--- config.mk ---
export PLATFORM = asap7
export DESIGN_NAME = cache_controller
export DESIGN_NICKNAME = d
export VERILOG_FILES = /design/src/rtl/cache_controller.sv
export SDC_FILE = /design/constraint.sdc
export NUM_CORES = 1
export LEC_CHECK = 0
export BUFFER_PORTS_ARGS = -buffer_cell BUFx2_ASAP7_75t_R
export CAP_MARGIN = 20
export CORE_ASPECT_RATIO = 0.7
export CORE_MARGIN = 1.5
export CORE_UTILIZATION = 49
export CORNER = BC
export CTS_CLUSTER_SIZE = 12
export DETAILED_ROUTE_END_ITERATION = 12
export PLACE_DENSITY_LB_ADDON = 0.05
export SLEW_MARGIN = 20
export SYNTH_ARGS = -nofsm -noshare
export SYNTH_HDL_FRONTEND = slang
export SYNTH_SLANG_ARGS = --single-unit
--- constraint.sdc ---
# times in ps, capacitances in fF
create_clock -name clk -period 222 [get_ports clk]
set_input_delay 22.2 -clock clk [delete_from_list [all_inputs] [get_ports clk]]
set_output_delay 22.2 -clock clk [all_outputs]
set_load 1 [all_outputs]
--- src/rtl/cache_controller.sv ---
// Sequencing controller for a direct-mapped, write-through, no-write-allocate cache.
// Owns the tag/data RAM strobes, the per-line valid bits and the main-memory handshake.
module cache_controller #(
    parameter int index      = 3,
    parameter int memorybits = 5,
    parameter int databits   = 8
) (
    input  logic                        clk,
    input  logic                        reset,
    input  logic                        cpu_req,
    input  logic                        cpu_we,
    input  logic [memorybits-1:0]       cpu_addr,
    input  logic [databits-1:0]         cpu_wdata,
    output logic [databits-1:0]         cpu_rdata,
    output logic                        cpu_ready,
    output logic [index-1:0]            tag_index,
    output logic [memorybits-index-1:0] tag_wdata,
    input  logic [memorybits-index-1:0] tag_rdata,
    output logic                        tag_write,
    output logic                        tag_read,
    output logic [index-1:0]            data_index,
    output logic [databits-1:0]         data_wdata,
    input  logic [databits-1:0]         data_rdata,
    output logic                        data_write,
    output logic                        data_read,
    output logic                        mem_req,
    output logic                        mem_we,
    output logic [memorybits-1:0]       mem_addr,
    output logic [databits-1:0]         mem_wdata,
    input  logic [databits-1:0]         mem_rdata,
    input  logic                        mem_ack,
    output logic [15:0]                 hit_count,
    output logic [15:0]                 miss_count,
    output logic [2:0]                  dbg_state
);

    typedef enum logic [2:0] {
        S_IDLE      = 3'd0,
        S_LOOKUP    = 3'd1,
        S_COMPARE   = 3'd2,
        S_MEM_READ  = 3'd3,
        S_FILL      = 3'd4,
        S_MEM_WRITE = 3'd5
    } state_t;

    state_t                    state_q;
    logic [2**index-1:0]       valid_q;
    logic                      we_q;
    logic [memorybits-1:0]     addr_q;
    logic [databits-1:0]       wdata_q;
    logic [databits-1:0]       fill_q;
    logic [databits-1:0]       cpu_rdata_q;
    logic                      cpu_ready_q;
    logic [15:0]               hit_q;
    logic [15:0]               miss_q;

    logic [index-1:0]            line_idx;
    logic [memorybits-index-1:0] line_tag;
    logic                        hit;

    assign line_idx = addr_q[index-1:0];
    assign line_tag = addr_q[memorybits-1:index];
    // tag_rdata is only meaningful in COMPARE, one cycle after the LOOKUP read strobe.
    assign hit      = valid_q[line_idx] && (tag_rdata == line_tag);

    always_ff @(posedge clk) begin
        if (reset) begin
            state_q     <= S_IDLE;
            valid_q     <= '0;
            we_q        <= 1'b0;
            addr_q      <= '0;
            wdata_q     <= '0;
            fill_q      <= '0;
            cpu_rdata_q <= '0;
            cpu_ready_q <= 1'b0;
            hit_q       <= '0;
            miss_q      <= '0;
        end else begin
            cpu_ready_q <= 1'b0;
            case (state_q)
                S_IDLE: begin
                    if (cpu_req) begin
                        we_q    <= cpu_we;
                        addr_q  <= cpu_addr;
                        wdata_q <= cpu_wdata;
                        state_q <= S_LOOKUP;
                    end
                end
                S_LOOKUP: state_q <= S_COMPARE;
                S_COMPARE: begin
                    if (hit) begin
                        hit_q <= hit_q + 16'd1;
                        if (we_q) begin
                            state_q <= S_MEM_WRITE;
                        end else begin
                            cpu_rdata_q <= data_rdata;
                            cpu_ready_q <= 1'b1;
                            state_q     <= S_IDLE;
                        end
                    end else begin
                        miss_q  <= miss_q + 16'd1;
                        state_q <= we_q ? S_MEM_WRITE : S_MEM_READ;
                    end
                end
                S_MEM_READ: begin
                    if (mem_ack) begin
                        fill_q  <= mem_rdata;
                        state_q <= S_FILL;
                    end
                end
                S_FILL: begin
                    valid_q[line_idx] <= 1'b1;
                    cpu_rdata_q       <= fill_q;
                    cpu_ready_q       <= 1'b1;
                    state_q           <= S_IDLE;
                end
                S_MEM_WRITE: begin
                    if (mem_ack) begin
                        cpu_ready_q <= 1'b1;
                        state_q     <= S_IDLE;
                    end
                end
                default: state_q <= S_IDLE;
            endcase
        end
    end

    // Memory handshake: mem_req stays high from entry into MEM_READ/MEM_WRITE until the
    // edge that samples the one-cycle mem_ack; address/data are stable for the whole request.
    assign mem_req    = (state_q == S_MEM_READ) || (state_q == S_MEM_WRITE);
    assign mem_we     = (state_q == S_MEM_WRITE);
    assign mem_addr   = addr_q;
    assign mem_wdata  = wdata_q;

    assign tag_index  = line_idx;
    assign tag_wdata  = line_tag;
    assign tag_read   = (state_q == S_LOOKUP);
    assign tag_write  = (state_q == S_FILL);

    assign data_index = line_idx;
    assign data_read  = (state_q == S_LOOKUP);
    assign data_write = (state_q == S_FILL) || ((state_q == S_COMPARE) && we_q && hit);
    assign data_wdata = (state_q == S_FILL) ? fill_q : wdata_q;

    assign cpu_rdata  = cpu_rdata_q;
    assign cpu_ready  = cpu_ready_q;
    assign hit_count  = hit_q;
    assign miss_count = miss_q;
    assign dbg_state  = state_q;

endmodule

**Yosys cells after proc, flatten, opt, wreduce, memory -nomap -nowiden**

Index checks and enable logic that the tools add are counted.

- $add $sub $neg: 2
- Order comparisons: 2
- Eq/ne operators: 11
- Multiplexer cells: 19
- Bitwise logic cells: 2
- Reductions and logical operators: 14

Operators by type and width:

| operator | count |
|---|---|
| adder 16 x 1 -> 16 bit (second input constant) | 2 |
| 2-to-1 mux 8 bit | 3 |
| 2-to-1 mux 3 bit | 6 |
| case mux 8 bit (2 select lines) | 1 |
| case mux 3 bit (5 select lines) | 1 |
| inequality test 2 bit (second input constant) | 4 |
| OR 8 bit | 1 |
| AND reduction 2 bit | 4 |
| equality test 3 x 2 -> 1 bit (second input constant) | 2 |
| equality test 3 bit (second input constant) | 2 |
| AND reduction 3 bit | 2 |
| 2-to-1 mux 1 bit | 5 |
| logical AND 1 bit | 4 |
| less-than comparator 3 x 4 -> 1 bit (second input constant) | 1 |
| binary-select mux 1 bit (select 3 bit) | 1 |
| demux 1 bit (select 3 bit) | 1 |
| equality test 3 x 1 -> 1 bit (second input constant) | 1 |
| >= comparator 3 x 1 -> 1 bit (second input constant) | 1 |
| zero test 3 bit | 1 |
| case mux 1 bit (3 select lines) | 1 |
| equality test 2 bit | 1 |
| logical OR 1 bit | 2 |
| inequality test 2 x 1 -> 1 bit (second input constant) | 1 |
| nonzero test 2 bit | 1 |
| NOT 1 bit | 1 |

- Flip-flop bits (word level): 74
- Bits of input ports: 36
- Output and inout bits: 79
- Logic and storage cells: 60

**Depth between registers and ports, before layout**

Gate-level depths: netlist of run 1.

- Depth after elaboration: 5
- Gate-level depth with buffers: 8
- Mapped depth without buffers: 6

**Worst setup path before layout of run 1**

No wires, ideal clock.

- Kind: flip-flop to flip-flop
- Start point: register miss_q[5], in the netlist miss_count[5]
- End point: register miss_q[15], in the netlist miss_count[15]
- Setup time: 14.5 ps
- Data arrival time: 216.4 ps
- Setup slack: -8.9 ps
- Cell stages (with the launch flop): 7
- Path buffers: 0
- Period minus slack after synthesis: 230.9 ps
- Cells stage by stage: DFFHQNx1 -> OR4x1 -> OR5x1 -> OR3x1 -> OR4x1 -> OR4x1 -> OAI21x1

- Longest elaborated chain between the ends: 1

Ends and longest elaborated chain:

| item | RTL line | RTL |
|---|---|---|
| start: declaration | 55 | `logic [15:0] miss_q;` |
| start signal: assignment | 101 | `miss_q <= miss_q + 16'd1;` |
| adder 16 x 1 -> 16 bit | 101 |  |

No other way between the ends.
A chain may end at the register's enable or synchronous reset.

**Worst setup path in the final report of run 1**

- Start point: register addr_q[2], in the netlist mem_addr[2]
- End point: output data_write

- Longest elaborated chain between the ends: 5

Ends and longest elaborated chain:

| item | RTL line | RTL |
|---|---|---|
| start: declaration | 49 | `logic [memorybits-1:0] addr_q;` |
| start signal: assignment | 84 | `addr_q <= cpu_addr;` |
| binary-select mux 1 bit (select 3 bit) | 64 | `assign hit = valid_q[line_idx] && (tag_rdata == line_tag);` |
| 2-to-1 mux 1 bit (implied by the code) | 64 |  |
| logical AND 1 bit | 64 |  |
| logical AND 1 bit | 142 | `assign data_write = (state_q == S_FILL) \|\| ((state_q == S_COMPARE) && we_q && hit);` |
| logical OR 1 bit | 142 |  |
| end: declaration | 24 | `output logic data_write,` |

No other way between the ends. The select of a mux whose other input is x is not followed.

==> results of run 1 <==
==> worst max-delay path: stages, from the launching register on <==
cell      delay, ps
DFFHQNx1         44
BUFx6f           18
NOR2x2            6
AO21x1           16
AO222x2          31
BUFx6f           14
OA211x2          23
AO21x1           18
BUFx3            14
==> path summary, 6_finish.rpt <==
path	start	to	slack, ps	depth (start not counted)
worst max-delay path	mem_addr[2]	data_write	-36	8
worst min-delay path	cpu_addr[2]	mem_addr[2]	4	3
worst max register to register	mem_addr[2]	miss_count[6]	-10	10
worst min register to register	valid_q[3]	valid_q[3]	35	1
==> layout make-up <==
cell class | instances | area [um2] | area share [%]
multi-input cells | 281 | 30.4 | 40.4
flip-flops and latches | 74 | 21.6 | 28.8
repair buffers | 191 | 15.3 | 20.3
inverters | 76 | 3.43 | 4.56
clock buffers | 13 | 2.26 | 3.01
well taps | 66 | 1.92 | 2.56
clock inverters | 3 | 0.248 | 0.330
repair inverters | 1 | 0.0729 | 0.0970
==> per-layer routing <==
layer  vias to the layer above  track usage, %  share of wire, %  routed length (um)
M3                         330            15.7                42                 620
M6                           0               0                 0                   0
M4                          87            2.95               9.6                 141
M7                           -               0                 0                   0
M2                        2634            22.7                43                 632
M5                           0            3.02               5.1                  75
M1                        1953               -                 -                   -
==> metrics by stage <==
| step | hold WS, ps | utilization (%) |
|---|---|---|
| 2_1_floorplan | 27.1 | - |
| 3_3_place_gp | 35.5 | 59.2 |
| 3_5_place_dp | 35.3 | 59.2 |
| 4_1_cts | 3.35 | 63.6 |
| 5_1_grt | 1.64 | 65.1 |
| 6_report | 4.08 | 65.1 |
==> state kept, by name, indices dropped and copies added, names as in the netlist <==
register,cells
cpu_rdata,8
cpu_ready,1
dbg_state,3
fill_q,8
hit_count,16
mem_addr,5
mem_wdata,8
miss_count,16
valid_q,8
we_q,1
==> power breakdown <==
part / leakage [uW] / switching [uW] / internal, uW
combinational: 0.0367 / 456 / 491
sequential: 0.0123 / 54.5 / 634
clock: 0.00223 / 196 / 285
==> timing repair <==
item                                   in CTS  in global routing
hold buffers                               22                  0
endpoints found under the hold margin      22                  0
setup endpoints to repair                  11                 12
pin swaps                                   1                  9
setup buffers                               9                 12
cloned                                      0                  3
gates resized for setup                     9                 15
==> kinds of logic (layout without fill, tap and decap cells) <==
| kind of cell | count (synthesis) | count (layout) |
|---|---|---|
| AO/OA/AOI/OAI | 139 | 139 |
| XOR/XNOR | 5 | 5 |
| buffers and inverters | 117 | 284 |
| flip-flops | 74 | 74 |
| AND/OR/NAND/NOR | 137 | 137 |
==> cells in the final DEF, fill, tap and decap left out, types with 6 or more instances in the layout <==
| cell type | count |
|---|---|
| INVx1 | 71 |
| OA211x2 | 38 |
| OR3x1 | 12 |
| AO21x1 | 29 |
| AND2x2 | 14 |
| OR4x1 | 22 |
| OR5x1 | 7 |
| BUFx3 | 46 |
| BUFx6f | 9 |
| DFFHQNx1 | 71 |
| OAI21x1 | 9 |
| AOI21x1 | 28 |
| OA21x2 | 16 |
| BUFx4 | 9 |
| AND3x1 | 15 |
| NAND2x1 | 21 |
| BUFx2 | 136 |
| AND4x1 | 6 |
| NOR2x1 | 14 |
| AO221x1 | 8 |
| OR2x2 | 10 |
==> impl_results.md, run 1 <==
- Status: complete, but fails checks
- Failing checks: setup timing
- Yosys cell types: 33
- Post-Syn Nets: 508
- Synth cell count leaders: 74 x DFFHQNx1, 74 x INVx1, 38 x OA211x2, 36 x BUFx2, 29 x AO21x1
- GR Util All Layers: 9.05%
- Pleak: 0.0512 uW
- Fin crit period: 258 ps
- Share of layout cells above drive strength 1: 49.5%
- Initial Util: approximately half
- TritonCTS Buffers: 9
- Least-Margin Pin Slew: 102 ps
- Setup total negative slack: -101 ps
- Clock sink count: 74
- Drt drc: 0
- Slew Limit Headroom: 68.1%
- RePlAce Congestion: roughly 0.55
- Max IR drop VDD: ~0.0065 V
- Biggest area consumer among synthesized cells: DFFHQNx1
- Avg WL per Cell: between 2 and 2.5 um
- Final worst slack: -35.8 ps
- CP Data Required Time: 200 ps
- F_max: 3.88 GHz
- Final hold vios: 0
- Async set-reset flop share out of synthesis: 0%
- Grt total ovfl: 0
- Placed Instances: around 640
- Largest net degree at the start of global routing: 39
- Filler cell count: between 600 and 700
- Post-Place Cell Area: approximately 70 um2
- Post-synthesis xor/xnor area fraction: 1.38%
- Clock Skew: 3.53 ps
- Vias per inst: 7.10
- DIE AREA: 194 um2
- Nets: 670
- Yosys reg bits: 74
- Number of max-cap violations: 0
- TritonCTS clock tree: done
- Die H: approximately 12 um
- Area fraction in compound gates after synthesis: 28.0%
- Post-synthesis adder-cell area fraction: 0%
- Simple-gate share of the synthesized area: 22.3%
- Row cnt: 33
- Final worst path period share: 116%
- Syn avg cell area: about 0.12 um2
- Fin cells: 705
- CP Capture Type: primary output
- Vias in the first global route: 4570
- ANT nets after route: 0
- Pwr Density: approximately 28000 mW/mm2
- Latest clock arrival within the worst-skew pair: about 48 ps
- RSZ-0062 raised after global routing: yes
- Total Wirelength: 1.47 mm
- Arr. time, crit path: 236 ps
- Worst setup SP type: flop
- Area delta synth->final: 29.5%
- Crit path kind: flop to primary output
- Ports: 115
- First-pass iteration count of the detailed router: 4
- Initial detailed-routing violation count: 130
- Largest family of logic cells by synthesized area: compound AO/OA/AOI/OAI gates
- Synth area leaders: DFFHQNx1 37%, OA211x2 7.6%, AOI21x1 5.6%
- Die width: 16.0 um
- Netlist Area Pre-Place: 58.1 um2
- Type of the tightest min-delay check: primary input to flop
- Post-DP HPWL: approximately 1.1 mm
- Sequential share of the synthesized area: 37.2%
- Mapped Cells: 472
- CTS root buf: BUFx4
- # diodes: 0
- Share of the synthesized area in the top cell type: a little under two fifths
- Worst-path fanout max: 6
- H-tree levels: 3
- Clock Path Buffers: 2
- Warnings from Yosys: 1
- Power Total: roughly 2100 uW
- Via count: 5004
- Worst setup slack after placement: 3.07 ps
- Core area: between 100 and 150 um2
- Dominant synthesized flop cell: DFFHQNx1
- PortBufs: 114
- Reg clk slew, reported paths: 20 ps
- Final setup fails: 13
- Finished Cell Area: 75.2 um2
- Max Slew Vio Count: 0
- First-pass GRT wire length: 2.32 mm
Note: power is estimated with default switching activity, not from simulation.
==> run 2, diff against run 1 <==
==> constraint.sdc (replaced) <==
# times in ps, capacitances in fF
create_clock -name clk -period 222 [get_ports clk]
set_input_delay 22.2 -clock clk [delete_from_list [all_inputs] [get_ports clk]]
set_output_delay 22.2 -clock clk [all_outputs]
set_load 5 [all_outputs]
==> run 2 against run 1 <==
Via count is 3.4% higher. Fmax rose by 0.85%. Highest routed layer unchanged. Core utilization up 1.5 points. Sequential share of layout area is 0.65 points lower. Cell count up 1.7%. Power up 12%. The run still ends with setup timing unresolved. Sequential cell count unchanged. Combinational power is 27% higher. Count of clock-buffer cells in the layout grew 1.
==> impl_results.md, run 2 (same netlist as run 1, synthesis figures left out) <==
- Critical path's slowest cell: DFFHQNx2 (was DFFHQNx1)
- DIE AREA: 194 um2 (unchanged)
- Nets: 683 (was 670)
- Power Total: 2360 uW (was 2120 uW)
- CP Data Required Time: 200 ps (about the same)
- Largest net degree at the start of global routing: 25 (was 39)
- Row cnt: 33 (unchanged)
- Max Slew Vio Count: 0 (unchanged)
- CP Cell Sequence: NOR2x1, AO21x1, AO222x2, BUFx6f, OA211x2, AO21x1, BUFx3 (was BUFx6f, NOR2x2, AO21x1, AO222x2, BUFx6f, OA211x2, AO21x1, BUFx3)
- Worst path max stage delay: 54 ps (was 44 ps)
- Initial detailed-routing violation count: 167 (was 130)
- CP Capture Type: primary output (unchanged)
- Area delta synth->final: 32.4% (was 29.5%)
- Via count: 5172 (was 5004)
- Share of power burned in registers: 29.0% (was 32.5%)
- Post-DP HPWL: 1.10 mm (was 1.09 mm)
- Internal Dissipation: 1470 uW (was 1410 uW)
- Post-Place Cell Area: 69.4 um2 (was 68.4 um2)
- Most common cell after layout, fill and taps aside: BUFx2 (unchanged)
- Max IR drop VDD: 0.00745 V (was 0.00646 V)
- Hold_sp: cpu_wdata[4] (was cpu_addr[2])
- Final hold vios: 0 (unchanged)
- NetSw: 896 uW (was 706 uW)
- Worst setup SP type: flop (unchanged)
- FF-to-FF Start: mem_addr[2] (unchanged)
- Die width: 16.0 um (unchanged)
- First-pass GRT wire length: 2.31 mm (was 2.32 mm)
- WHS Endpoint: mem_wdata[4] (was mem_addr[2])
- Reg-to-reg setup timing slack: -7 ps (was -10 ps)
- Register Area: 21.6 um2 (about the same)
- Final setup fails: 27 (was 13)
- Core area: 115 um2 (unchanged)
- RePlAce Congestion: 0.565 (was 0.552)
- F_max: 3.91 GHz (was 3.88 GHz)
- Drt drc: 0 (unchanged)
- Type of the tightest min-delay check: primary input to flop (unchanged)
- Die H: 12.1 um (unchanged)
- Final worst slack: -33.6 ps (was -35.8 ps)
- Pleak: 0.0535 uW (was 0.0512 uW)
- Failing checks: setup timing (unchanged)
- Avg WL per Cell: 2.10 um (was 2.09 um)
- TritonCTS Buffers: 9 (unchanged)
- Ports: 115 (unchanged)
- CTS root buf: BUFx4 (unchanged)
- Switch share: 37.9% (was 33.4%)
- Pwr Density: 30700 mW/mm2 (was 28100 mW/mm2)
- RR Endpoint: miss_count[7] (was miss_count[6])
- H-tree levels: 3 (unchanged)
- Share of layout cells above drive strength 1: 50.1% (was 49.5%)
- Hold WS: 5.43 ps (was 4.08 ps)
- Clk pwr share: 20.1% (was 22.7%)
- Vias per inst: 7.21 (was 7.10)
- Arr. time, crit path: 233 ps (was 236 ps)
- Slew Limit Headroom: 67.0% (was 68.1%)
- Multi-input gate area: 30.5 um2 (was 30.4 um2)
- PortBufs: 114 (unchanged)
- Final worst path period share: 115% (was 116%)
- Clock Skew: 3.90 ps (was 3.53 ps)
- Finished Cell Area: 76.9 um2 (was 75.2 um2)
- Clock Path Buffers: 2 (unchanged)
- Comb power frac: 50.9% (was 44.8%)
- Fin crit period: 256 ps (was 258 ps)
- Clock sink count: 74 (unchanged)
- TritonCTS clock tree: done (unchanged)
- Initial Util: 50.3% (unchanged)
- R2R cell count: 9 (was 10)
- # diodes: 0 (unchanged)
- Vias in the first global route: 4598 (was 4570)
- Fin cells: 717 (was 705)
- CP dominant cell by count: AO21x1
- Status: complete, but fails checks (unchanged)
- Number of max-cap violations: 0 (unchanged)
- Reg clk slew, reported paths: 19 ps (was 20 ps)
- Most frequent cells in the layout: 126 x BUFx2, 72 x DFFHQNx1, 71 x INVx1, 66 x BUFx3, 38 x OA211x2 (was 136 x BUFx2, 71 x INVx1, 71 x DFFHQNx1, 46 x BUFx3, 38 x OA211x2)
- Total Wirelength: 1.51 mm (was 1.47 mm)
- Worst-path fanout max: 8 (was 6)
- RSZ-0062 raised after global routing: yes (unchanged)
- Least-Margin Pin Slew: 106 ps (was 102 ps)
- Crit path kind: flop to primary output (unchanged)
- Latest clock arrival within the worst-skew pair: 48 ps (about the same)
- Grt total ovfl: 0 (unchanged)
- GR Util All Layers: 9.12% (was 9.05%)
- Hold path cells: 3 (unchanged)
- Placed Instances: 653 (was 643)
- Filler cell count: 631 (was 644)
- First-pass iteration count of the detailed router: 4 (unchanged)
- ANT nets after route: 0 (unchanged)
-- run 2: routing by layer --
layer	vias to the layer above	routed length, um	track usage (%)
M6	0	0	0
M4	88	159	2.79
M1	1978	-	-
M2	2676	603	22.1
M7	-	0	0
M5	0	72	3.02
M3	430	673	16.6
-- run 2: through the flow --
stage               setup WS [ps]  TNS, ps  utilization (%)
floorplan                   -1.41    -5.90                -
global placement             2.75        0             60.1
detailed placement          0.493        0             60.1
CTS                         -34.6    -57.2             64.6
global route                -42.4     -334             66.6
finish                      -33.6     -153             66.6
-- run 2: critical path: cells and delay by family, from the launching register on --
family                 cells  cell delay [ps]
AO/OA/AOI/OAI              4               89
buffers and inverters      2               31
flip-flops                 1               54
AND/OR/NAND/NOR            1               10
-- run 2: area by class of cell --
cell class / instances / share of cell area [%]
inverter: 76 / 4.55
multi-input combinational: 281 / 39.7
timing repair inverter: 1 / 0.0948
clock inverter: 1 / 0.0948
clock buffer: 14 / 3.09
sequential: 74 / 28.1
tap: 66 / 2.50
timing repair buffer: 204 / 21.9
-- run 2: what timing repair did --
item,CTS,global route
gates cloned,1,1
setup buffers,7,19
hold endpoints to repair,22,0
gates resized for setup,23,15
pin swaps,11,17
hold buffers,22,0
endpoints found under the setup margin,11,29
-- run 2: how the worst max path moves through the flow --
stage	endpoint	startpoint	slack, ps	cells past startpoint
floorplan	miss_count[15]	miss_count[5]	-1	6
global placement	hit_count[3]	mem_addr[2]	3	7
detailed placement	miss_count[13]	mem_addr[2]	0.5	7
CTS	data_write	mem_addr[2]	-35	7
global route	data_write	mem_addr[1]	-42	8
finish	data_write	mem_addr[2]	-34	7
-- run 2: power by group through the flow --
| stage | Combinational [uW] | Clock, uW | Sequential, uW |
|---|---|---|---|
| floorplan | 819 | 0 | 687 |
| global placement | 1040 | 0 | 704 |
| detailed placement | 1040 | 0 | 704 |
| CTS | 1110 | 478 | 685 |
| global route | 1240 | 493 | 689 |
| finish | 1200 | 475 | 685 |
==> run 3, diff against run 2 <==
--- a/config.mk
+++ b/config.mk
@@ -6,9 +6,8 @@
 export NUM_CORES = 1
 export LEC_CHECK = 0
 export BUFFER_PORTS_ARGS = -buffer_cell BUFx2_ASAP7_75t_R
-export CAP_MARGIN = 20
+export CAP_MARGIN = 25
 export CORE_ASPECT_RATIO = 0.7
-export CORE_MARGIN = 1.5
 export CORE_UTILIZATION = 49
 export CORNER = BC
 export CTS_CLUSTER_SIZE = 12
==> run 3 against run 2 <==
The flow still finishes with violations (setup timing). Combinational power decreased by 10%. Cell count decreased by 3.2%. Sequential share of layout area increased by 1.2 points. Setup slack got worse by 3.2 ps. Critical endpoint unchanged. Largest power group unchanged. Highest routed layer unchanged.
==> impl_results.md, run 3 (same netlist as run 1, synthesis figures left out) <==
- Buf/Inv on CP: 3 (was 2)
- Worst setup SP type: flop (unchanged)
- Failing checks: setup timing (unchanged)
- Placed Instances: 646 (was 653)
- Max Slew Vio Count: 0 (unchanged)
- Clock Skew: 3.02 ps (was 3.90 ps)
- PortBufs: 114 (unchanged)
- Final core occ: 63.9% (was 66.6%)
- CP Capture Type: primary output (unchanged)
- Hold_sp: mem_rdata[1] (was cpu_wdata[4])
- Largest net degree at the start of global routing: 25 (unchanged)
- R2R cell count: 8 (was 9)
- Core area: 115 um2 (unchanged)
- H-tree levels: 3 (unchanged)
- CTS root buf: BUFx4 (unchanged)
- CP Data Required Time: 200 ps (about the same)
- Drt drc: 0 (unchanged)
- Pwr Density: 30300 mW/mm2 (was 30700 mW/mm2)
- Grt total ovfl: 0 (unchanged)
- DIE AREA: 167 um2 (was 194 um2)
- Worst path max stage delay: 40 ps (was 54 ps)
- NetSw: 871 uW (was 896 uW)
- Area delta synth->final: 27.1% (was 32.4%)
- Filler cell count: 653 (was 631)
- Clk pwr share: 20.7% (was 20.1%)
- Crit path kind: flop to primary output (unchanged)
- Via count: 4882 (was 5172)
- F_max: 3.86 GHz (was 3.91 GHz)
- Slew Limit Headroom: 68.3% (was 67.0%)
- Switch share: 39.0% (was 37.9%)
- Worst-path fanout max: 9 (was 8)
- Vias in the first global route: 4512 (was 4598)
- Initial Util: 50.3% (unchanged)
- Total Wirelength: 1.35 mm (was 1.51 mm)
- Critical path's slowest cell: DFFHQNx1 (was DFFHQNx2)
- Avg WL per Cell: 1.95 um (was 2.10 um)
- Latest clock arrival within the worst-skew pair: 48 ps (about the same)
- Ports: 115 (unchanged)
- Max IR drop VDD: 0.00800 V (was 0.00745 V)
- Reg-to-reg setup timing slack: 3 ps (was -7 ps)
- RR Endpoint: miss_count[14] (was miss_count[7])
- TritonCTS Buffers: 9 (unchanged)
- Critical path's top delay family: compound AO/OA/AOI/OAI gates (unchanged)
- Die H: 11.1 um (was 12.1 um)
- GR Util All Layers: 9.90% (was 9.12%)
- ANT nets after route: 0 (unchanged)
- Wire length on M2: 577 um (was 603 um)
- Comb power frac: 48.6% (was 50.9%)
- WHS Endpoint: fill_q[1] (was mem_wdata[4])
- Final setup fails: 1 (was 27)
- Fin crit period: 259 ps (was 256 ps)
- Fin cells: 694 (was 717)
- First-pass GRT wire length: 2.14 mm (was 2.31 mm)
- Most frequent cells in the layout: 130 x BUFx2, 72 x DFFHQNx1, 71 x INVx1, 41 x BUFx3, 38 x OA211x2 (was 126 x BUFx2, 72 x DFFHQNx1, 71 x INVx1, 66 x BUFx3, 38 x OA211x2)
- Clock Path Buffers: 2 (unchanged)
- TritonCTS clock tree: done (unchanged)
- Wire length on M3: 588 um (was 673 um)
- Final worst path period share: 117% (was 115%)
- Row cnt: 33 (unchanged)
- # diodes: 0 (unchanged)
- Die width: 15.0 um (was 16.0 um)
- Clock sink count: 74 (unchanged)
- Final worst slack: -36.8 ps (was -33.6 ps)
- Type of the tightest min-delay check: primary input to flop (unchanged)
- Initial detailed-routing violation count: 129 (was 167)
- Post-DP HPWL: 1.01 mm (was 1.10 mm)
- Number of max-cap violations: 0 (unchanged)
- Hold WS: 4.63 ps (was 5.43 ps)
- Post-Place Cell Area: 68.6 um2 (was 69.4 um2)
- Most common cell after layout, fill and taps aside: BUFx2 (unchanged)
- M4 WL post-DR: 118 um (was 159 um)
- FF-to-FF Start: mem_addr[2] (unchanged)
- Nets: 659 (was 683)
- CP Cell Sequence: BUFx6f, NOR2x1, AO21x1, AO222x2, BUFx6f, OA211x2, AO21x1, BUFx3 (was NOR2x1, AO21x1, AO222x2, BUFx6f, OA211x2, AO21x1, BUFx3)
- Least-Margin Pin Slew: 101 ps (was 106 ps)
- RePlAce Congestion: 0.549 (was 0.565)
- Reg clk slew, reported paths: 19 ps (about the same)
- Pleak: 0.0494 uW (was 0.0535 uW)
- Status: complete, but fails checks (unchanged)
- Share of power burned in registers: 30.7% (was 29.0%)
- Vias per inst: 7.03 (was 7.21)
- Internal Dissipation: 1360 uW (was 1470 uW)
- RSZ-0062 raised after global routing: yes (unchanged)
- First-pass iteration count of the detailed router: 4 (unchanged)
- Hold path cells: 3 (unchanged)
- Share of layout cells above drive strength 1: 48.2% (was 50.1%)
- Finished Cell Area: 73.8 um2 (was 76.9 um2)
- Final hold vios: 0 (unchanged)
- Arr. time, crit path: 237 ps (was 233 ps)
## run 3: worst max-delay path by stage
stage                  startpoint              to  slack, ps  cells after the start
floorplan           miss_count[5]  miss_count[15]         -1                      6
global placement      mem_addr[2]  miss_count[13]          5                      8
detailed placement    mem_addr[0]  miss_count[13]          3                      7
CTS                   mem_addr[2]      data_write        -38                      8
global route          mem_addr[2]      data_write        -44                      8
finish                mem_addr[2]      data_write        -37                      8
## run 3: tightest hold or removal path, cell delays in order
cell	delay, ps
BUFx2	10
BUFx2	12
OA211x2	21
## run 3: stage by stage
stage	setup TNS (ps)	worst slack [ps]	power [uW]
after floorplan	-5.90	-1.41	1510
final	-36.8	-36.8	2230
after global routing	-60.0	-43.6	2300
after global placement	0	5.36	1730
after detailed placement	0	3.05	1730
after CTS	-37.6	-37.6	2230
## run 3: timing repair
| item | 4_1_cts | 5_1_grt |
|---|---|---|
| setup buffers | 7 | 2 |
| gates cloned | 1 | 0 |
| pin swaps | 1 | 0 |
| hold buffers | 22 | 0 |
| resized for setup | 12 | 7 |
| endpoints found under the setup margin | 10 | 12 |
| endpoints found under the hold margin | 22 | 0 |
## run 3: power groups by stage
stage	clock (uW)	sequential, uW	combinational [uW]
finish	463	685	1080
global placement	0	703	1020
detailed placement	0	704	1030
global route	483	689	1130
CTS	466	685	1080
floorplan	0	687	819
## run 3: final cells by class
cell class | instances | area (um2) | share of cell area, %
multi-input cells | 281 | 30.0 | 40.7
flip-flops and latches | 74 | 21.6 | 29.3
repair buffers | 180 | 14.3 | 19.4
inverters | 76 | 3.44 | 4.66
clock buffers | 13 | 2.14 | 2.90
well taps | 66 | 1.92 | 2.61
clock inverters | 3 | 0.262 | 0.356
repair inverters | 1 | 0.0583 | 0.0790
## run 3: per-layer routing
| layer | share of wire [%] | vias up | track usage [%] |
|---|---|---|---|
| M6 | 0 | 0 | 0 |
| M5 | 5.0 | 0 | 3.39 |
| M2 | 43 | 2561 | 24.4 |
| M4 | 8.7 | 92 | 3.29 |
| M1 | - | 1931 | - |
| M3 | 43 | 298 | 17.6 |
| M7 | 0 | - | 0 |
